## src/rtl/rob_commit_ctrl_if.sv

```systemverilog
// -----------------------------------------------------------------------------
// rob_commit_pkg / rob_commit_ctrl_if
//
// Purpose:
//   Shared types for the commit sequencer, plus the interface that groups the
//   ROB-head, register-file, memory-store and status signals of
//   rob_commit_ctrl.
//
// Port summary (interface signals):
//   head_entry    ROB head entry (valid, wr_mem, dest_reg, value, dest_addr)
//   head_ready    head result / store operands complete
//   head_tag      ROB tag of the head
//   commit_pop    ROB frees the head at this posedge
//   rf_wr_en/idx/data/tag   register file write port
//   mem_req/addr/data       store write request
//   mem_ack       memory accepted the store this cycle
//   commit_count  retired-instruction counter
//   store_timeout sticky store-wait timeout flag
//
// Modports:
//   master : the commit controller (drives commit, rf and memory requests)
//   slave  : the surrounding ROB / register file / memory environment
// -----------------------------------------------------------------------------
package rob_commit_pkg;

    localparam int XLEN        = 32;
    localparam int ROB_TAG_LEN = 5;

    typedef struct packed {
        logic            valid;
        logic            wr_mem;
        logic [4:0]      dest_reg;
        logic [XLEN-1:0] value;
        logic [XLEN-1:0] dest_addr;
    } rob_entry_t;

endpackage

interface rob_commit_ctrl_if;

    rob_commit_pkg::rob_entry_t                      head_entry;
    logic                                            head_ready;
    logic [rob_commit_pkg::ROB_TAG_LEN-1:0]          head_tag;

    logic                                            commit_pop;

    logic                                            rf_wr_en;
    logic [4:0]                                      rf_wr_idx;
    logic [rob_commit_pkg::XLEN-1:0]                 rf_wr_data;
    logic [rob_commit_pkg::ROB_TAG_LEN-1:0]          rf_wr_tag;

    logic                                            mem_req;
    logic [rob_commit_pkg::XLEN-1:0]                 mem_addr;
    logic [rob_commit_pkg::XLEN-1:0]                 mem_data;
    logic                                            mem_ack;

    logic [31:0]                                     commit_count;
    logic                                            store_timeout;

    modport master (
        input  head_entry, head_ready, head_tag, mem_ack,
        output commit_pop,
        output rf_wr_en, rf_wr_idx, rf_wr_data, rf_wr_tag,
        output mem_req, mem_addr, mem_data,
        output commit_count, store_timeout
    );

    modport slave (
        output head_entry, head_ready, head_tag, mem_ack,
        input  commit_pop,
        input  rf_wr_en, rf_wr_idx, rf_wr_data, rf_wr_tag,
        input  mem_req, mem_addr, mem_data,
        input  commit_count, store_timeout
    );

endinterface

```

## src/rtl/rob_commit_ctrl.sv

```systemverilog
// -----------------------------------------------------------------------------
// rob_commit_ctrl
//
// Purpose:
//   Commit sequencer between the ROB head and architectural state. A ready,
//   valid non-store head retires in the same cycle by writing the register
//   file (x0 destinations pop without writing). A ready store head is latched
//   and retired through a single memory write handshake; the ROB head is
//   popped in the cycle memory acknowledges it. A 32-bit retired counter and a
//   sticky store-timeout flag are maintained.
//
// Ports:
//   clock  : system clock, all state on posedge
//   reset  : asynchronous active-low reset
//   bus    : rob_commit_ctrl_if.master (head, register file, memory, status)
//
// Parameters:
//   MAX_STORE_WAIT : un-acked store cycles before store_timeout sets (>= 1)
// -----------------------------------------------------------------------------
module rob_commit_ctrl #(
    parameter int MAX_STORE_WAIT = 15
) (
    input  logic               clock,
    input  logic               reset,
    rob_commit_ctrl_if.master  bus
);

    import rob_commit_pkg::*;

    // Counter wide enough to hold MAX_STORE_WAIT; saturates there.
    localparam int            CW       = (MAX_STORE_WAIT < 1) ? 1 : $clog2(MAX_STORE_WAIT + 1);
    localparam logic [CW-1:0] WAIT_MAX = CW'((MAX_STORE_WAIT < 1) ? 1 : MAX_STORE_WAIT);

    typedef enum logic [0:0] {
        S_RUN   = 1'b0,
        S_STORE = 1'b1
    } state_t;

    state_t                 state_q, state_d;
    logic [CW-1:0]          wait_cnt_q, wait_cnt_d;
    logic [XLEN-1:0]        addr_q, addr_d;
    logic [XLEN-1:0]        data_q, data_d;
    logic [31:0]            count_q, count_d;
    logic                   timeout_q, timeout_d;

    logic                   head_go_s;
    logic                   commit_pop_s;
    logic                   rf_wr_en_s;
    logic [4:0]             rf_wr_idx_s;
    logic [XLEN-1:0]        rf_wr_data_s;
    logic [ROB_TAG_LEN-1:0] rf_wr_tag_s;
    logic                   mem_req_s;
    logic [XLEN-1:0]        mem_addr_s;
    logic [XLEN-1:0]        mem_data_s;

    // Next-state and Mealy output decode for the commit FSM.
    always_comb begin
        state_d      = state_q;
        wait_cnt_d   = wait_cnt_q;
        addr_d       = addr_q;
        data_d       = data_q;
        commit_pop_s = 1'b0;
        rf_wr_en_s   = 1'b0;
        rf_wr_idx_s  = 5'd0;
        rf_wr_data_s = {XLEN{1'b0}};
        rf_wr_tag_s  = {ROB_TAG_LEN{1'b0}};
        mem_req_s    = 1'b0;
        mem_addr_s   = {XLEN{1'b0}};
        mem_data_s   = {XLEN{1'b0}};
        head_go_s    = bus.head_entry.valid & bus.head_ready;

        case (state_q)
            S_RUN: begin
                rf_wr_idx_s  = bus.head_entry.dest_reg;
                rf_wr_data_s = bus.head_entry.value;
                rf_wr_tag_s  = bus.head_tag;
                if (head_go_s && !bus.head_entry.wr_mem) begin
                    // Register commit retires in the same cycle; x0 pops silently.
                    commit_pop_s = 1'b1;
                    rf_wr_en_s   = (bus.head_entry.dest_reg != 5'd0);
                end else if (head_go_s && bus.head_entry.wr_mem) begin
                    // Capture store operands so the head may change while waiting.
                    addr_d     = bus.head_entry.dest_addr;
                    data_d     = bus.head_entry.value;
                    wait_cnt_d = {CW{1'b0}};
                    state_d    = S_STORE;
                end else begin
                    state_d = S_RUN;
                end
            end

            S_STORE: begin
                mem_req_s  = 1'b1;
                mem_addr_s = addr_q;
                mem_data_s = data_q;
                if (bus.mem_ack) begin
                    commit_pop_s = 1'b1;
                    state_d      = S_RUN;
                end else if (wait_cnt_q != WAIT_MAX) begin
                    wait_cnt_d = wait_cnt_q + CW'(1);
                end else begin
                    wait_cnt_d = wait_cnt_q;
                end
            end

            default: begin
                state_d = S_RUN;
            end
        endcase

        count_d = count_q + {31'd0, commit_pop_s};

        // Flag rises on the edge where the counter lands on the limit; sticky.
        if ((state_q == S_STORE) && (wait_cnt_d == WAIT_MAX)) begin
            timeout_d = 1'b1;
        end else begin
            timeout_d = timeout_q;
        end
    end

    // State, operand latches, retired counter and timeout flag.
    always_ff @(posedge clock or negedge reset) begin
        if (!reset) begin
            state_q    <= S_RUN;
            wait_cnt_q <= {CW{1'b0}};
            addr_q     <= {XLEN{1'b0}};
            data_q     <= {XLEN{1'b0}};
            count_q    <= 32'd0;
            timeout_q  <= 1'b0;
        end else begin
            state_q    <= state_d;
            wait_cnt_q <= wait_cnt_d;
            addr_q     <= addr_d;
            data_q     <= data_d;
            count_q    <= count_d;
            timeout_q  <= timeout_d;
        end
    end

    assign bus.commit_pop    = commit_pop_s;
    assign bus.rf_wr_en      = rf_wr_en_s;
    assign bus.rf_wr_idx     = rf_wr_idx_s;
    assign bus.rf_wr_data    = rf_wr_data_s;
    assign bus.rf_wr_tag     = rf_wr_tag_s;
    assign bus.mem_req       = mem_req_s;
    assign bus.mem_addr      = mem_addr_s;
    assign bus.mem_data      = mem_data_s;
    assign bus.commit_count  = count_q;
    assign bus.store_timeout = timeout_q;

endmodule

```

## src/flat_wrapper.sv

```systemverilog
// flat-port wrapper written by rule: the top's interface ports become plain ports
module rob_commit_ctrl_flat import rob_commit_pkg::*;
#(
    parameter int MAX_STORE_WAIT = 15
)
  (clock, reset, bus_head_entry, bus_head_ready, bus_head_tag, bus_mem_ack, bus_commit_pop, bus_rf_wr_en, bus_rf_wr_idx, bus_rf_wr_data, bus_rf_wr_tag, bus_mem_req, bus_mem_addr, bus_mem_data, bus_commit_count, bus_store_timeout);
  rob_commit_ctrl_if bus_i ();
  input  logic clock;
  input  logic reset;
  input wire logic [$bits(bus_i.head_entry)-1:0] bus_head_entry;
  input wire logic [$bits(bus_i.head_ready)-1:0] bus_head_ready;
  input wire logic [$bits(bus_i.head_tag)-1:0] bus_head_tag;
  input wire logic [$bits(bus_i.mem_ack)-1:0] bus_mem_ack;
  output wire logic [$bits(bus_i.commit_pop)-1:0] bus_commit_pop;
  output wire logic [$bits(bus_i.rf_wr_en)-1:0] bus_rf_wr_en;
  output wire logic [$bits(bus_i.rf_wr_idx)-1:0] bus_rf_wr_idx;
  output wire logic [$bits(bus_i.rf_wr_data)-1:0] bus_rf_wr_data;
  output wire logic [$bits(bus_i.rf_wr_tag)-1:0] bus_rf_wr_tag;
  output wire logic [$bits(bus_i.mem_req)-1:0] bus_mem_req;
  output wire logic [$bits(bus_i.mem_addr)-1:0] bus_mem_addr;
  output wire logic [$bits(bus_i.mem_data)-1:0] bus_mem_data;
  output wire logic [$bits(bus_i.commit_count)-1:0] bus_commit_count;
  output wire logic [$bits(bus_i.store_timeout)-1:0] bus_store_timeout;
  assign bus_i.head_entry = bus_head_entry;
  assign bus_i.head_ready = bus_head_ready;
  assign bus_i.head_tag = bus_head_tag;
  assign bus_i.mem_ack = bus_mem_ack;
  assign bus_commit_pop = bus_i.commit_pop;
  assign bus_rf_wr_en = bus_i.rf_wr_en;
  assign bus_rf_wr_idx = bus_i.rf_wr_idx;
  assign bus_rf_wr_data = bus_i.rf_wr_data;
  assign bus_rf_wr_tag = bus_i.rf_wr_tag;
  assign bus_mem_req = bus_i.mem_req;
  assign bus_mem_addr = bus_i.mem_addr;
  assign bus_mem_data = bus_i.mem_data;
  assign bus_commit_count = bus_i.commit_count;
  assign bus_store_timeout = bus_i.store_timeout;
  rob_commit_ctrl #(.MAX_STORE_WAIT(MAX_STORE_WAIT)) u_core (.clock(clock), .reset(reset), .bus(bus_i));
endmodule
```

## config.mk

```make
export PLATFORM = asap7
export DESIGN_NAME = rob_commit_ctrl_flat
export DESIGN_NICKNAME = d
export VERILOG_FILES = /design/src/rtl/rob_commit_ctrl_if.sv /design/src/rtl/rob_commit_ctrl.sv /design/src/flat_wrapper.sv
export SDC_FILE = /design/constraint.sdc
export NUM_CORES = 1
export LEC_CHECK = 0
export BUFFER_PORTS_ARGS = -buffer_cell BUFx2_ASAP7_75t_R
export CORE_AREA = 0.5 0.5 12.8 14.2
export CORNER = TC
export CTS_BUF_LIST = BUFx8_ASAP7_75t_R
export DETAILED_ROUTE_END_ITERATION = 8
export DIE_AREA = 0 0 13.3 14.7
export PLACE_DENSITY = 0.84
export RECOVER_POWER = 100
export SKIP_CTS_REPAIR_TIMING = 1
export SYNTH_ARGS = -nofsm -noshare
export SYNTH_HDL_FRONTEND = slang
export SYNTH_SLANG_ARGS = --single-unit
```

## constraint.sdc

```tcl
# times in ps, capacitances in fF
create_clock -name clock -period 280 [get_ports clock]
set_input_delay 28 -clock clock [delete_from_list [all_inputs] [get_ports clock]]
set_output_delay 28 -clock clock [all_outputs]
set_load 5 [all_outputs]
```

==> results of run 1 <==
cells in the mapped netlist (all sizes together):
cell type	n
OR2	3
OR3	18
OA21	6
BUF	29
OA211	1
OAI21	4
XNOR2	29
NOR2	130
TIEHI	1
AOI21	1
AO21	62
AOI22	1
AND3	5
AOI211	1
OR5	8
INV	39
NAND2	5
DFFASRHQN	102
OR4	19
AND2	47
NOR3	1
tightest hold or removal path: stages:
cell and delay (ps):
BUFx2_ASAP7_75t_R 15, BUFx2_ASAP7_75t_R 17, AO21x1_ASAP7_75t_R 20
flip-flops by register name, summed over array words and instances, names as in the netlist:
register,cells
u_core.addr_q,32
u_core.bus.commit_count,32
u_core.bus.store_timeout,1
u_core.data_q,32
u_core.state_q,1
u_core.wait_cnt_q,4
layout make-up:
cell class / instances / area [sq um]
tap: 100 / 2.92
multi-input combinational: 341 / 33.3
sequential: 102 / 38.7
tie: 102 / 4.46
clock inverter: 4 / 0.262
inverter: 39 / 1.75
fill: 775 / 53.7
timing repair buffer: 338 / 28.6
clock buffer: 11 / 1.92
per-stage QoR:
step                hold WS [ps]  worst slack, ps
floorplan                   6.84            -27.0
global placement            43.1            -32.3
detailed placement          43.2            -38.8
CTS                        -18.8            -44.1
global route                6.43            -26.4
finish                      9.53            -21.9
power by group through the flow:
stage / combinational [mW] / sequential (mW) / clock, mW
final: 1.09 / 0.688 / 0.277
after global routing: 1.13 / 0.696 / 0.292
after CTS: 0.942 / 0.687 / 0.280
after detailed placement: 0.940 / 0.696 / 0
after global placement: 0.932 / 0.693 / 0
after floorplan: 0.702 / 0.689 / 0
cells by family after synthesis:
| group | count (synthesis) | synth area share |
|---|---|---|
| other | 1 | 0.000578 |
| and+or+nand+nor | 236 | 0.281 |
| buffers and inverters | 68 | 0.0518 |
| AOI/OAI and AO/OA | 76 | 0.0932 |
| DFF | 102 | 0.511 |
| xor gates and xnor gates | 29 | 0.0632 |
worst min path at each step:
stage / endpoint / slack, ps / depth (start not counted)
2_1_floorplan: u_core.addr_q[0]$_DFFE_PN0P_ / 7 / 0
6_report: u_core.addr_q[10]$_DFFE_PN0P_ / 10 / 3
5_1_grt: u_core.addr_q[10]$_DFFE_PN0P_ / 6 / 3
3_3_place_gp: u_core.addr_q[12]$_DFFE_PN0P_ / 43 / 1
3_5_place_dp: u_core.addr_q[11]$_DFFE_PN0P_ / 43 / 1
4_1_cts: u_core.addr_q[11]$_DFFE_PN0P_ / -19 / 1
layer usage:
metal  global-route usage  wire [um]  share of wire
M6                      0          0              0
M5                 0.0393         77          0.042
M4                 0.0271        203           0.11
M2                  0.225        610           0.34
M7                      0          0              0
M3                  0.194        929           0.51
==> tab_implementation.tex, run 1 <==
\begin{tabular}{lr}
\hline
Metric & Value \\
\hline
\multicolumn{2}{l}{\textbf{Finish}} \\
Number of standard cells in the final layout excluding fillers & between 1000 and 1500 \\
Layout Utilization & 0.676 \\
Design area & 112 sq um \\
Area growth from synthesis to layout & 47.7\% \\
Commonest cells after routing, fill and taps aside & BUFx2\_ASAP7\_75t\_R (231), NOR2x1\_ASAP7\_75t\_R (128), DFFASRHQNx1\_ASAP7\_75t\_R (102), TIEHIx1\_ASAP7\_75t\_R (102), BUFx3\_ASAP7\_75t\_R (92) \\
Most common library cell in the layout ignoring fill and taps & BUFx2\_ASAP7\_75t\_R \\
Number of antenna diodes & 0 \\
Total number of nets in the final design & 1013 \\
Share of post-route cells with drive strength above 1 & 0.464 \\
\multicolumn{2}{l}{\textbf{Die}} \\
Row count & 50 \\
Total Die Area & between 150 and 200 sq um \\
Top-level I/O count & around 220 \\
Initial core utilization & 0.458 \\
Die outline width & approximately 13 um \\
Vertical die dimension & approximately 15 um \\
Floorplan core area & 165 sq um \\
\multicolumn{2}{l}{\textbf{Clock network}} \\
Number of clock sinks & 102 \\
Maximum level of the CTS H-tree & 3 \\
Clock latency of the later-clocked register in the worst-skew pair & 55 ps \\
Clock tree from TritonCTS & done \\
Buffer type at the clock tree root & BUFx8\_ASAP7\_75t\_R \\
Clock slew at reported path FFs & 18 ps \\
Worst-case clock buffer depth & 2 \\
Number of buffers created by CTS & 9 \\
\multicolumn{2}{l}{\textbf{Outcome}} \\
Failing checks & negative setup slack \\
Result of the run & finished with violations \\
\multicolumn{2}{l}{\textbf{Worst setup path}} \\
Reg2Reg Setup Slack & -22 ps \\
Worst reg2reg path startpoint & u\_core.bus.commit\_count[6]\$\_DFF\_PN0\_ \\
Reg2reg end & u\_core.bus.commit\_count[18]\$\_DFF\_PN0\_ \\
Max incr delay on CP & 61 ps \\
CP most frequent cell & OR4x1\_ASAP7\_75t\_R \\
Required time worst endpoint & 318 ps \\
Cell class contributing the biggest share of worst-path delay & simple AND/OR/NAND/NOR gates \\
Start-to-end type of the worst setup path & reg -> reg \\
Worst R2R Path Depth & 6 \\
Maximum fanout count along the critical path & 8 \\
Critical path capture point & u\_core.bus.commit\_count[18]\$\_DFF\_PN0\_ \\
Startpoint of the worst setup timing path & u\_core.bus.commit\_count[6]\$\_DFF\_PN0\_ \\
Path length in cells of the critical path & 6 \\
Highest-delay cell along the critical path & DFFASRHQNx1\_ASAP7\_75t\_R \\
Startpoint types & flop \\
Cells along the critical path & OR4x1 > OR4x1 > OR3x2 > BUFx3 > OR3x1 > XNOR2x2 \\
Kind of end point of the critical path & flop \\
Critical path data arrival time & 340 ps \\
Number of buffers and inverters on the critical path & 1 \\
\multicolumn{2}{l}{\textbf{Logic synthesis}} \\
Count of synthesis-stage warnings from yosys & 1 \\
Fraction of synthesized cell area taken by the top area cell type & 0.511 \\
Cell type with the largest total area after synthesis & DFFASRHQNx1\_ASAP7\_75t\_R \\
Gate count after technology mapping & 512 \\
Sequential area share after synthesis & 0.511 \\
Synth top area cells & DFFASRHQNx1\_ASAP7\_75t\_R (51\%), NOR2x1\_ASAP7\_75t\_R (15\%), AO21x1\_ASAP7\_75t\_R (7.2\%) \\
Number of storage elements in the synthesis netlist & 102 \\
Combined area of all synthesized cells & 75.7 sq um \\
Mapped Avg Cell Area & 0.148 sq um \\
Distinct cells, synth & 26 \\
\multicolumn{2}{l}{\textbf{Route}} \\
Number of violations reported at the end of detailed-routing iteration 0 & 137 \\
Final antenna-violating net count & 0 \\
Via count normalized by instance count & 6.15 \\
Average routed wire per standard cell & 1.76 um \\
Detailed-router iteration count before antenna repair & 3 \\
Number of remaining DRC errors & 0 \\
Wirelength, routed & 1.82 mm \\
Count of vias placed by the detailed router & 6373 \\
\multicolumn{2}{l}{\textbf{Power}} \\
Post-route total power & 2.06 mW \\
Sw Pwr & 0.846 mW \\
Maximum ir drop on the vdd rail & 4.99 mV \\
Proportion of power drawn by the clock network & 0.135 \\
Net switching share of the total power & 0.411 \\
Reported leakage power & 88.7 nW \\
Power density normalized to cell area & 18400 nW/um\^{}2 \\
Comb pwr share & 0.531 \\
Internal power contribution & 1.21 mW \\
Part of the total power dissipated in sequential elements & 0.335 \\
\multicolumn{2}{l}{\textbf{STA}} \\
Final number of setup-violating endpoints & 75 \\
Setup clock skew after layout & 3.61 ps \\
Final critical-path share of the clock period & 1.08 \\
Final Hold Fails & 0 \\
Worst-margin pin slew & 138 ps \\
Tightest slew margin relative to the limit & 0.568 \\
Final critical-path required period & roughly 300 ps \\
Setup Total Neg Slack & -613 ps \\
Unrepaired setup endpoints after global routing & true \\
Achievable Freq & between 3000 and 4000 MHz \\
Smallest setup slack after layout & -21.9 ps \\
Max Transition Viols Final & 0 \\
\multicolumn{2}{l}{\textbf{Run}} \\
Max\_cap viols & 0 \\
\multicolumn{2}{l}{\textbf{Global route}} \\
Largest net degree at the start of global routing & 78 \\
Vias in the first global route & 5474 \\
Global-route wire length before repair & $\sim$2.5 mm \\
Total congestion overflow & 0 \\
Combined global-route utilization of all metal layers & 0.0983 \\
\multicolumn{2}{l}{\textbf{Placed design}} \\
Post-place instance area & slightly above 100 sq um \\
Count of input and output buffers & 221 \\
Weighted congestion at the end of routability-driven global placement & 0.569 \\
Post-detail-place hpwl & 1.21 mm \\
Cell Count Post-Placement & 940 \\
\multicolumn{2}{l}{\textbf{Worst hold path}} \\
Worst hold path startpoint & bus\_head\_entry[10] \\
Type of the most critical hold path & in -> reg \\
\hline
\end{tabular}
Power figures use the tool's default switching activity.
==> inputs of run 2 (changes only) <==
--- a/config.mk
+++ b/config.mk
@@ -8,7 +8,7 @@
 export BUFFER_PORTS_ARGS = -buffer_cell BUFx2_ASAP7_75t_R
 export CORE_AREA = 0.5 0.5 12.8 14.2
 export CORNER = TC
-export CTS_BUF_LIST = BUFx8_ASAP7_75t_R
+export CTS_BUF_LIST = BUFx4_ASAP7_75t_R
 export DETAILED_ROUTE_END_ITERATION = 8
 export DIE_AREA = 0 0 13.3 14.7
 export PLACE_DENSITY = 0.84
==> tab_implementation.tex, run 2 (synthesized netlist as in run 1, its figures left out) <==
\begin{tabular}{lr}
\hline
Metric & Value \\
\hline
\multicolumn{2}{l}{\textbf{Die}} \\
Vertical die dimension & 14.7 um (unchanged) \\
Total Die Area & 196 sq um (unchanged) \\
Initial core utilization & 0.458 (unchanged) \\
Die outline width & 13.3 um (unchanged) \\
Top-level I/O count & 222 (unchanged) \\
Floorplan core area & 165 sq um (unchanged) \\
Row count & 50 (unchanged) \\
\multicolumn{2}{l}{\textbf{Finish}} \\
Total number of nets in the final design & 1087 (+7.3\%) \\
Number of standard cells in the final layout excluding fillers & 1111 (+7.1\%) \\
Filler Cell Count & 671 (-13\%) \\
Most common library cell in the layout ignoring fill and taps & BUFx2\_ASAP7\_75t\_R \\
Commonest cells after routing, fill and taps aside & BUFx2\_ASAP7\_75t\_R (248), NOR2x1\_ASAP7\_75t\_R (127), DFFASRHQNx1\_ASAP7\_75t\_R (102), TIEHIx1\_ASAP7\_75t\_R (102), BUFx3\_ASAP7\_75t\_R (95) \\
Area growth from synthesis to layout & 59.0\% \\
Layout Utilization & 0.728 (+0.0520) \\
Share of post-route cells with drive strength above 1 & 0.505 (+0.0412) \\
Number of antenna diodes & 0 (unchanged) \\
\multicolumn{2}{l}{\textbf{STA}} \\
Setup clock skew after layout & 4.93 ps (+1.33 ps) \\
Final critical-path required period & 305 ps (+2.83 ps) \\
Final Hold Fails & 0 (unchanged) \\
Smallest setup slack after layout & -24.8 ps (-2.83 ps) \\
Tightest slew margin relative to the limit & 0.571 (+0.00280) \\
Final critical-path share of the clock period & 1.09 (+0.0101) \\
Worst-margin pin slew & 137 ps (-0.897 ps) \\
Final number of setup-violating endpoints & 113 (+51\%) \\
Unrepaired setup endpoints after global routing & true \\
Max Transition Viols Final & 0 (unchanged) \\
Minimum hold slack & 12.4 ps (+2.83 ps) \\
Achievable Freq & 3280 MHz (-0.93\%) \\
\multicolumn{2}{l}{\textbf{Route}} \\
Via count normalized by instance count & 6.16 (+0.21\%) \\
Detailed-router iteration count before antenna repair & 4 (+1) \\
Average routed wire per standard cell & 1.86 um (+6.3\%) \\
Wirelength, routed & 2.07 mm (+14\%) \\
Number of remaining DRC errors & 0 (unchanged) \\
Count of vias placed by the detailed router & 6842 (+7.4\%) \\
Final antenna-violating net count & 0 (unchanged) \\
Number of violations reported at the end of detailed-routing iteration 0 & 173 (+26\%) \\
\multicolumn{2}{l}{\textbf{Worst setup path}} \\
Maximum fanout count along the critical path & 5 (-3) \\
Start-to-end type of the worst setup path & reg -> reg \\
Kind of end point of the critical path & flop \\
Reg2Reg Setup Slack & -25 ps (-3 ps) \\
Required time worst endpoint & 329 ps (+12 ps) \\
Startpoint types & flop \\
Critical path data arrival time & 354 ps (+14 ps) \\
\multicolumn{2}{l}{\textbf{Outcome}} \\
Result of the run & finished with violations \\
Failing checks & negative setup slack \\
\multicolumn{2}{l}{\textbf{Clock network}} \\
Maximum level of the CTS H-tree & 3 (unchanged) \\
Buffer type at the clock tree root & BUFx4\_ASAP7\_75t\_R \\
Clock tree from TritonCTS & done \\
Number of clock sinks & 102 (unchanged) \\
Number of buffers created by CTS & 9 (unchanged) \\
Clock latency of the later-clocked register in the worst-skew pair & 66 ps (+11 ps) \\
Clock slew at reported path FFs & 29 ps (+10 ps) \\
Worst-case clock buffer depth & 2 (unchanged) \\
\multicolumn{2}{l}{\textbf{Power}} \\
Maximum ir drop on the vdd rail & 5.09 mV (+2.0\%) \\
Net switching share of the total power & 0.417 (+0.00565) \\
Reported leakage power & 100 nW (+13\%) \\
Sw Pwr & 0.890 mW (+5.2\%) \\
Comb pwr share & 0.583 (+0.052) \\
Post-route total power & 2.13 mW (+3.8\%) \\
Power density normalized to cell area & 17700 nW/um\^{}2 (-3.6\%) \\
Part of the total power dissipated in sequential elements & 0.323 (-0.012) \\
Proportion of power drawn by the clock network & 0.094 (-0.041) \\
Internal power contribution & 1.24 mW (+2.8\%) \\
\multicolumn{2}{l}{\textbf{Global route}} \\
Total congestion overflow & 0 (unchanged) \\
Vias in the first global route & 5482 (+0.15\%) \\
Global-route wire length before repair & 2.49 mm (-0.16\%) \\
Largest net degree at the start of global routing & 78 (unchanged) \\
Combined global-route utilization of all metal layers & 0.0984 (about the same) \\
\multicolumn{2}{l}{\textbf{Worst hold path}} \\
Type of the most critical hold path & in -> reg \\
\multicolumn{2}{l}{\textbf{Run}} \\
Max\_cap viols & 0 (unchanged) \\
\multicolumn{2}{l}{\textbf{Placed design}} \\
Count of input and output buffers & 221 (unchanged) \\
Worst-case setup slack after placement & -38.8 ps (unchanged) \\
Weighted congestion at the end of routability-driven global placement & 0.569 (unchanged) \\
Cell Count Post-Placement & 940 (unchanged) \\
Post-detail-place hpwl & 1.21 mm (unchanged) \\
\hline
\end{tabular}
-- run 2: cell types whose count changed in the layout (fill, tap and decap cells not counted), sizes merged --
cell / change
BUF: +72
INV: +2
-- run 2: final timing paths --
kind                            depth (start not counted)                                    end                            from
worst max-delay path                                    8   u_core.bus.commit_count[6]$_DFF_PN0_        u_core.state_q$_DFF_PN0_
worst min-delay path                                    4          u_core.addr_q[10]$_DFFE_PN0P_              bus_head_entry[10]
worst max register to register                          8   u_core.bus.commit_count[6]$_DFF_PN0_        u_core.state_q$_DFF_PN0_
worst min register to register                          1         u_core.wait_cnt_q[1]$_DFF_PN0_  u_core.wait_cnt_q[1]$_DFF_PN0_
max in group asynchronous                               4  u_core.bus.commit_count[14]$_DFF_PN0_                           reset
min in group asynchronous                               4          u_core.data_q[27]$_DFFE_PN0P_                           reset
-- run 2: metal layers --
metal  vias to the layer above  GRT usage  wire length [um]
M3                         554      0.194              1070
M5                           0     0.0412               108
M4                         148     0.0258               234
M6                           0          0                 0
M7                           -          0                 0
M2                        3633      0.225               657
M1                        2507          -                 -
-- run 2: layout make-up --
cell class / instances / area, sq um / share of cell area
clock buffer: 9 / 0.919 / 0.00763
clock inverter: 6 / 0.379 / 0.00315
timing repair buffer: 412 / 37.5 / 0.311
multi-input combinational: 341 / 33.9 / 0.281
sequential: 102 / 38.7 / 0.321
tie: 102 / 4.46 / 0.0371
tap: 100 / 2.92 / 0.0242
inverter: 39 / 1.75 / 0.0145
-- run 2: metrics by stage --
step | TNS (ps) | area, sq um
floorplan | -324 | 80.1
global placement | -302 | 101
finish | -945 | 120
detailed placement | -375 | 101
global route | -2115 | 120
CTS | -3742 | 102
-- run 2: power groups by stage --
| stage | clock network, mW | logic, mW | registers (mW) |
|---|---|---|---|
| after floorplan | 0 | 0.702 | 0.689 |
| after global placement | 0 | 0.932 | 0.693 |
| after detailed placement | 0 | 0.940 | 0.696 |
| after CTS | 0.203 | 0.942 | 0.684 |
| after global routing | 0.216 | 1.28 | 0.696 |
| final | 0.201 | 1.24 | 0.689 |
-- run 2: worst max-delay path: stages, from the launching register on --
cell,delay (ps)
DFFASRHQNx1_ASAP7_75t_R,72
BUFx6f_ASAP7_75t_R,29
BUFx6f_ASAP7_75t_R,18
INVx3_ASAP7_75t_R,7
AOI22x1_ASAP7_75t_R,15
BUFx3_ASAP7_75t_R,30
OR4x1_ASAP7_75t_R,45
OR4x1_ASAP7_75t_R,41
XNOR2x2_ASAP7_75t_R,29
==> inputs of run 3 (changes only) <==
==> constraint.sdc (replaced) <==
# times in ps, capacitances in fF
create_clock -name clock -period 280 [get_ports clock]
set_input_delay 14 -clock clock [delete_from_list [all_inputs] [get_ports clock]]
set_output_delay 14 -clock clock [all_outputs]
set_load 5 [all_outputs]
==> tab_implementation.tex, run 3 (synthesized netlist as in run 1, its figures left out) <==
\begin{tabular}{lr}
\hline
Metric & Value \\
\hline
\multicolumn{2}{l}{\textbf{Finish}} \\
Number of standard cells in the final layout excluding fillers & 1155 (+4.0\%) \\
Most common library cell in the layout ignoring fill and taps & BUFx2\_ASAP7\_75t\_R \\
Total number of nets in the final design & 1130 (+4.0\%) \\
Commonest cells after routing, fill and taps aside & BUFx2\_ASAP7\_75t\_R (388), NOR2x1\_ASAP7\_75t\_R (129), DFFASRHQNx1\_ASAP7\_75t\_R (102), TIEHIx1\_ASAP7\_75t\_R (102), AO21x1\_ASAP7\_75t\_R (62) \\
Number of antenna diodes & 0 (unchanged) \\
Design area & 120 sq um (-0.31\%) \\
Share of post-route cells with drive strength above 1 & 0.523 (+0.0178) \\
Area growth from synthesis to layout & 58.5\% \\
Layout Utilization & 0.725 (-0.00229) \\
\multicolumn{2}{l}{\textbf{STA}} \\
Final critical-path share of the clock period & 1.10 (+0.0108) \\
Unrepaired setup endpoints after global routing & true \\
Final critical-path required period & 308 ps (+3.04 ps) \\
Final number of setup-violating endpoints & 42 (-63\%) \\
Max Transition Viols Final & 0 (unchanged) \\
Tightest slew margin relative to the limit & 0.388 (-0.183) \\
Smallest setup slack after layout & -27.8 ps (-3.04 ps) \\
Minimum hold slack & 1.75 ps (-10.6 ps) \\
Worst-margin pin slew & 196 ps (+58.6 ps) \\
Setup clock skew after layout & 4.46 ps (-0.475 ps) \\
Achievable Freq & 3250 MHz (-0.99\%) \\
Final Hold Fails & 0 (unchanged) \\
\multicolumn{2}{l}{\textbf{Run}} \\
Max\_cap viols & 0 (unchanged) \\
\multicolumn{2}{l}{\textbf{Worst setup path}} \\
Kind of end point of the critical path & flop \\
CP most frequent cell & OR4x1\_ASAP7\_75t\_R \\
Cell class contributing the biggest share of worst-path delay & simple AND/OR/NAND/NOR gates \\
Number of buffers and inverters on the critical path & 1 (-3) \\
Startpoint types & flop \\
Start-to-end type of the worst setup path & reg -> reg \\
Max incr delay on CP & 65 ps (-6 ps) \\
Required time worst endpoint & 330 ps (about the same) \\
Highest-delay cell along the critical path & DFFASRHQNx1\_ASAP7\_75t\_R \\
Maximum fanout count along the critical path & 8 (+3) \\
Critical path data arrival time & 357 ps (+3 ps) \\
Cells along the critical path & OR4x1 > OR4x1 > OR3x2 > BUFx6f > OR3x1 > XNOR2x2 \\
\multicolumn{2}{l}{\textbf{Clock network}} \\
Worst-case clock buffer depth & 2 (unchanged) \\
Clock latency of the later-clocked register in the worst-skew pair & 66 ps (about the same) \\
Number of buffers created by CTS & 9 (unchanged) \\
Clock tree from TritonCTS & done \\
Number of clock sinks & 102 (unchanged) \\
Buffer type at the clock tree root & BUFx4\_ASAP7\_75t\_R \\
Maximum level of the CTS H-tree & 3 (unchanged) \\
Clock slew at reported path FFs & 29 ps (about the same) \\
\multicolumn{2}{l}{\textbf{Global route}} \\
Total congestion overflow & 0 (unchanged) \\
Global-route wire length before repair & 2.46 mm (-1.1\%) \\
Combined global-route utilization of all metal layers & 0.0973 (-0.00112) \\
Largest net degree at the start of global routing & 61 (-22\%) \\
Vias in the first global route & 5363 (-2.2\%) \\
\multicolumn{2}{l}{\textbf{Route}} \\
M3 routed wirelength & 1.10 mm (+2.3\%) \\
Wirelength, routed & 2.04 mm (-1.4\%) \\
Number of remaining DRC errors & 0 (unchanged) \\
Final antenna-violating net count & 0 (unchanged) \\
Via count normalized by instance count & 6.01 (-2.5\%) \\
Average routed wire per standard cell & 1.77 um (-5.1\%) \\
Count of vias placed by the detailed router & 6937 (+1.4\%) \\
Number of violations reported at the end of detailed-routing iteration 0 & 117 (-32\%) \\
M2 wire length & 618 um (-5.9\%) \\
Detailed-router iteration count before antenna repair & 3 (-1) \\
Total length of routed M4 wires & 226 um (-3.4\%) \\
\multicolumn{2}{l}{\textbf{Die}} \\
Initial core utilization & 0.458 (unchanged) \\
Top-level I/O count & 222 (unchanged) \\
Total Die Area & 196 sq um (unchanged) \\
Vertical die dimension & 14.7 um (unchanged) \\
Die outline width & 13.3 um (unchanged) \\
Row count & 50 (unchanged) \\
Floorplan core area & 165 sq um (unchanged) \\
\multicolumn{2}{l}{\textbf{Outcome}} \\
Result of the run & finished with violations \\
Failing checks & negative setup slack \\
\multicolumn{2}{l}{\textbf{Power}} \\
Net switching share of the total power & 0.428 (+0.0110) \\
Reported leakage power & 94.9 nW (-5.6\%) \\
Power density normalized to cell area & 17200 nW/um\^{}2 (-3.0\%) \\
Part of the total power dissipated in sequential elements & 0.333 (+0.010) \\
Sw Pwr & 0.883 mW (-0.78\%) \\
Internal power contribution & 1.18 mW (-5.2\%) \\
Proportion of power drawn by the clock network & 0.103 (+0.009) \\
Comb pwr share & 0.564 (-0.019) \\
Maximum ir drop on the vdd rail & 5.19 mV (+2.1\%) \\
\multicolumn{2}{l}{\textbf{Placed design}} \\
Weighted congestion at the end of routability-driven global placement & 0.557 (-2.0\%) \\
Count of input and output buffers & 221 (unchanged) \\
Cell Count Post-Placement & 937 (-0.32\%) \\
Post-detail-place hpwl & 1.21 mm (-0.36\%) \\
Worst-case setup slack after placement & -33.6 ps (+5.12 ps) \\
Post-place instance area & 100 sq um (-0.43\%) \\
\multicolumn{2}{l}{\textbf{Worst hold path}} \\
Type of the most critical hold path & in -> reg \\
\hline
\end{tabular}
run 3: through the flow:
stage          total power [mW]  setup TNS, ps
2_1_floorplan              1.39           -324
3_3_place_gp               1.62           -362
3_5_place_dp               1.63           -451
4_1_cts                    1.83          -3335
5_1_grt                    2.12           -982
6_report                   2.06           -625
run 3: final cells by class:
cell class	count	area (sq um)
tie	102	4.46
clock buffer	9	0.919
multi-input combinational	341	34.3
clock inverter	7	0.496
tap	100	2.92
timing repair buffer	455	36.6
inverter	39	1.75
fill	684	45.4
sequential	102	38.7
run 3: power groups by stage:
stage	sequential [mW]	combinational [mW]	clock (mW)
after global routing	0.696	1.20	0.226
after CTS	0.684	0.936	0.214
after global placement	0.693	0.926	0
final	0.688	1.16	0.212
after floorplan	0.689	0.702	0
after detailed placement	0.696	0.933	0
run 3: final timing paths:
kind / from / to / slack, ps / cells past startpoint
max in group asynchronous: reset / u_core.data_q[14]$_DFFE_PN0P_ / 185 / 5
min: bus_head_entry[48] / u_core.data_q[16]$_DFFE_PN0P_ / 2 / 4
min reg2reg: u_core.wait_cnt_q[1]$_DFF_PN0_ / u_core.wait_cnt_q[1]$_DFF_PN0_ / 63 / 1
max reg2reg: u_core.bus.commit_count[6]$_DFF_PN0_ / u_core.bus.commit_count[18]$_DFF_PN0_ / -28 / 6
max: u_core.bus.commit_count[6]$_DFF_PN0_ / u_core.bus.commit_count[18]$_DFF_PN0_ / -28 / 6
min in group asynchronous: reset / u_core.data_q[28]$_DFFE_PN0P_ / 31 / 5
run 3: tightest hold or removal path, delay by kind of cell:
kind	cells	cell delay (ps)
AOI/OAI and AO/OA	1	20
buffers and inverters	3	52
run 3: metal layers:
metal / up-vias / share of wire / track usage
M7: - / 0 / 0
M6: 0 / 0 / 0
M5: 0 / 0.050 / 0.0418
M4: 135 / 0.11 / 0.0263
M3: 576 / 0.54 / 0.189
M2: 3629 / 0.30 / 0.224
M1: 2597 / - / -
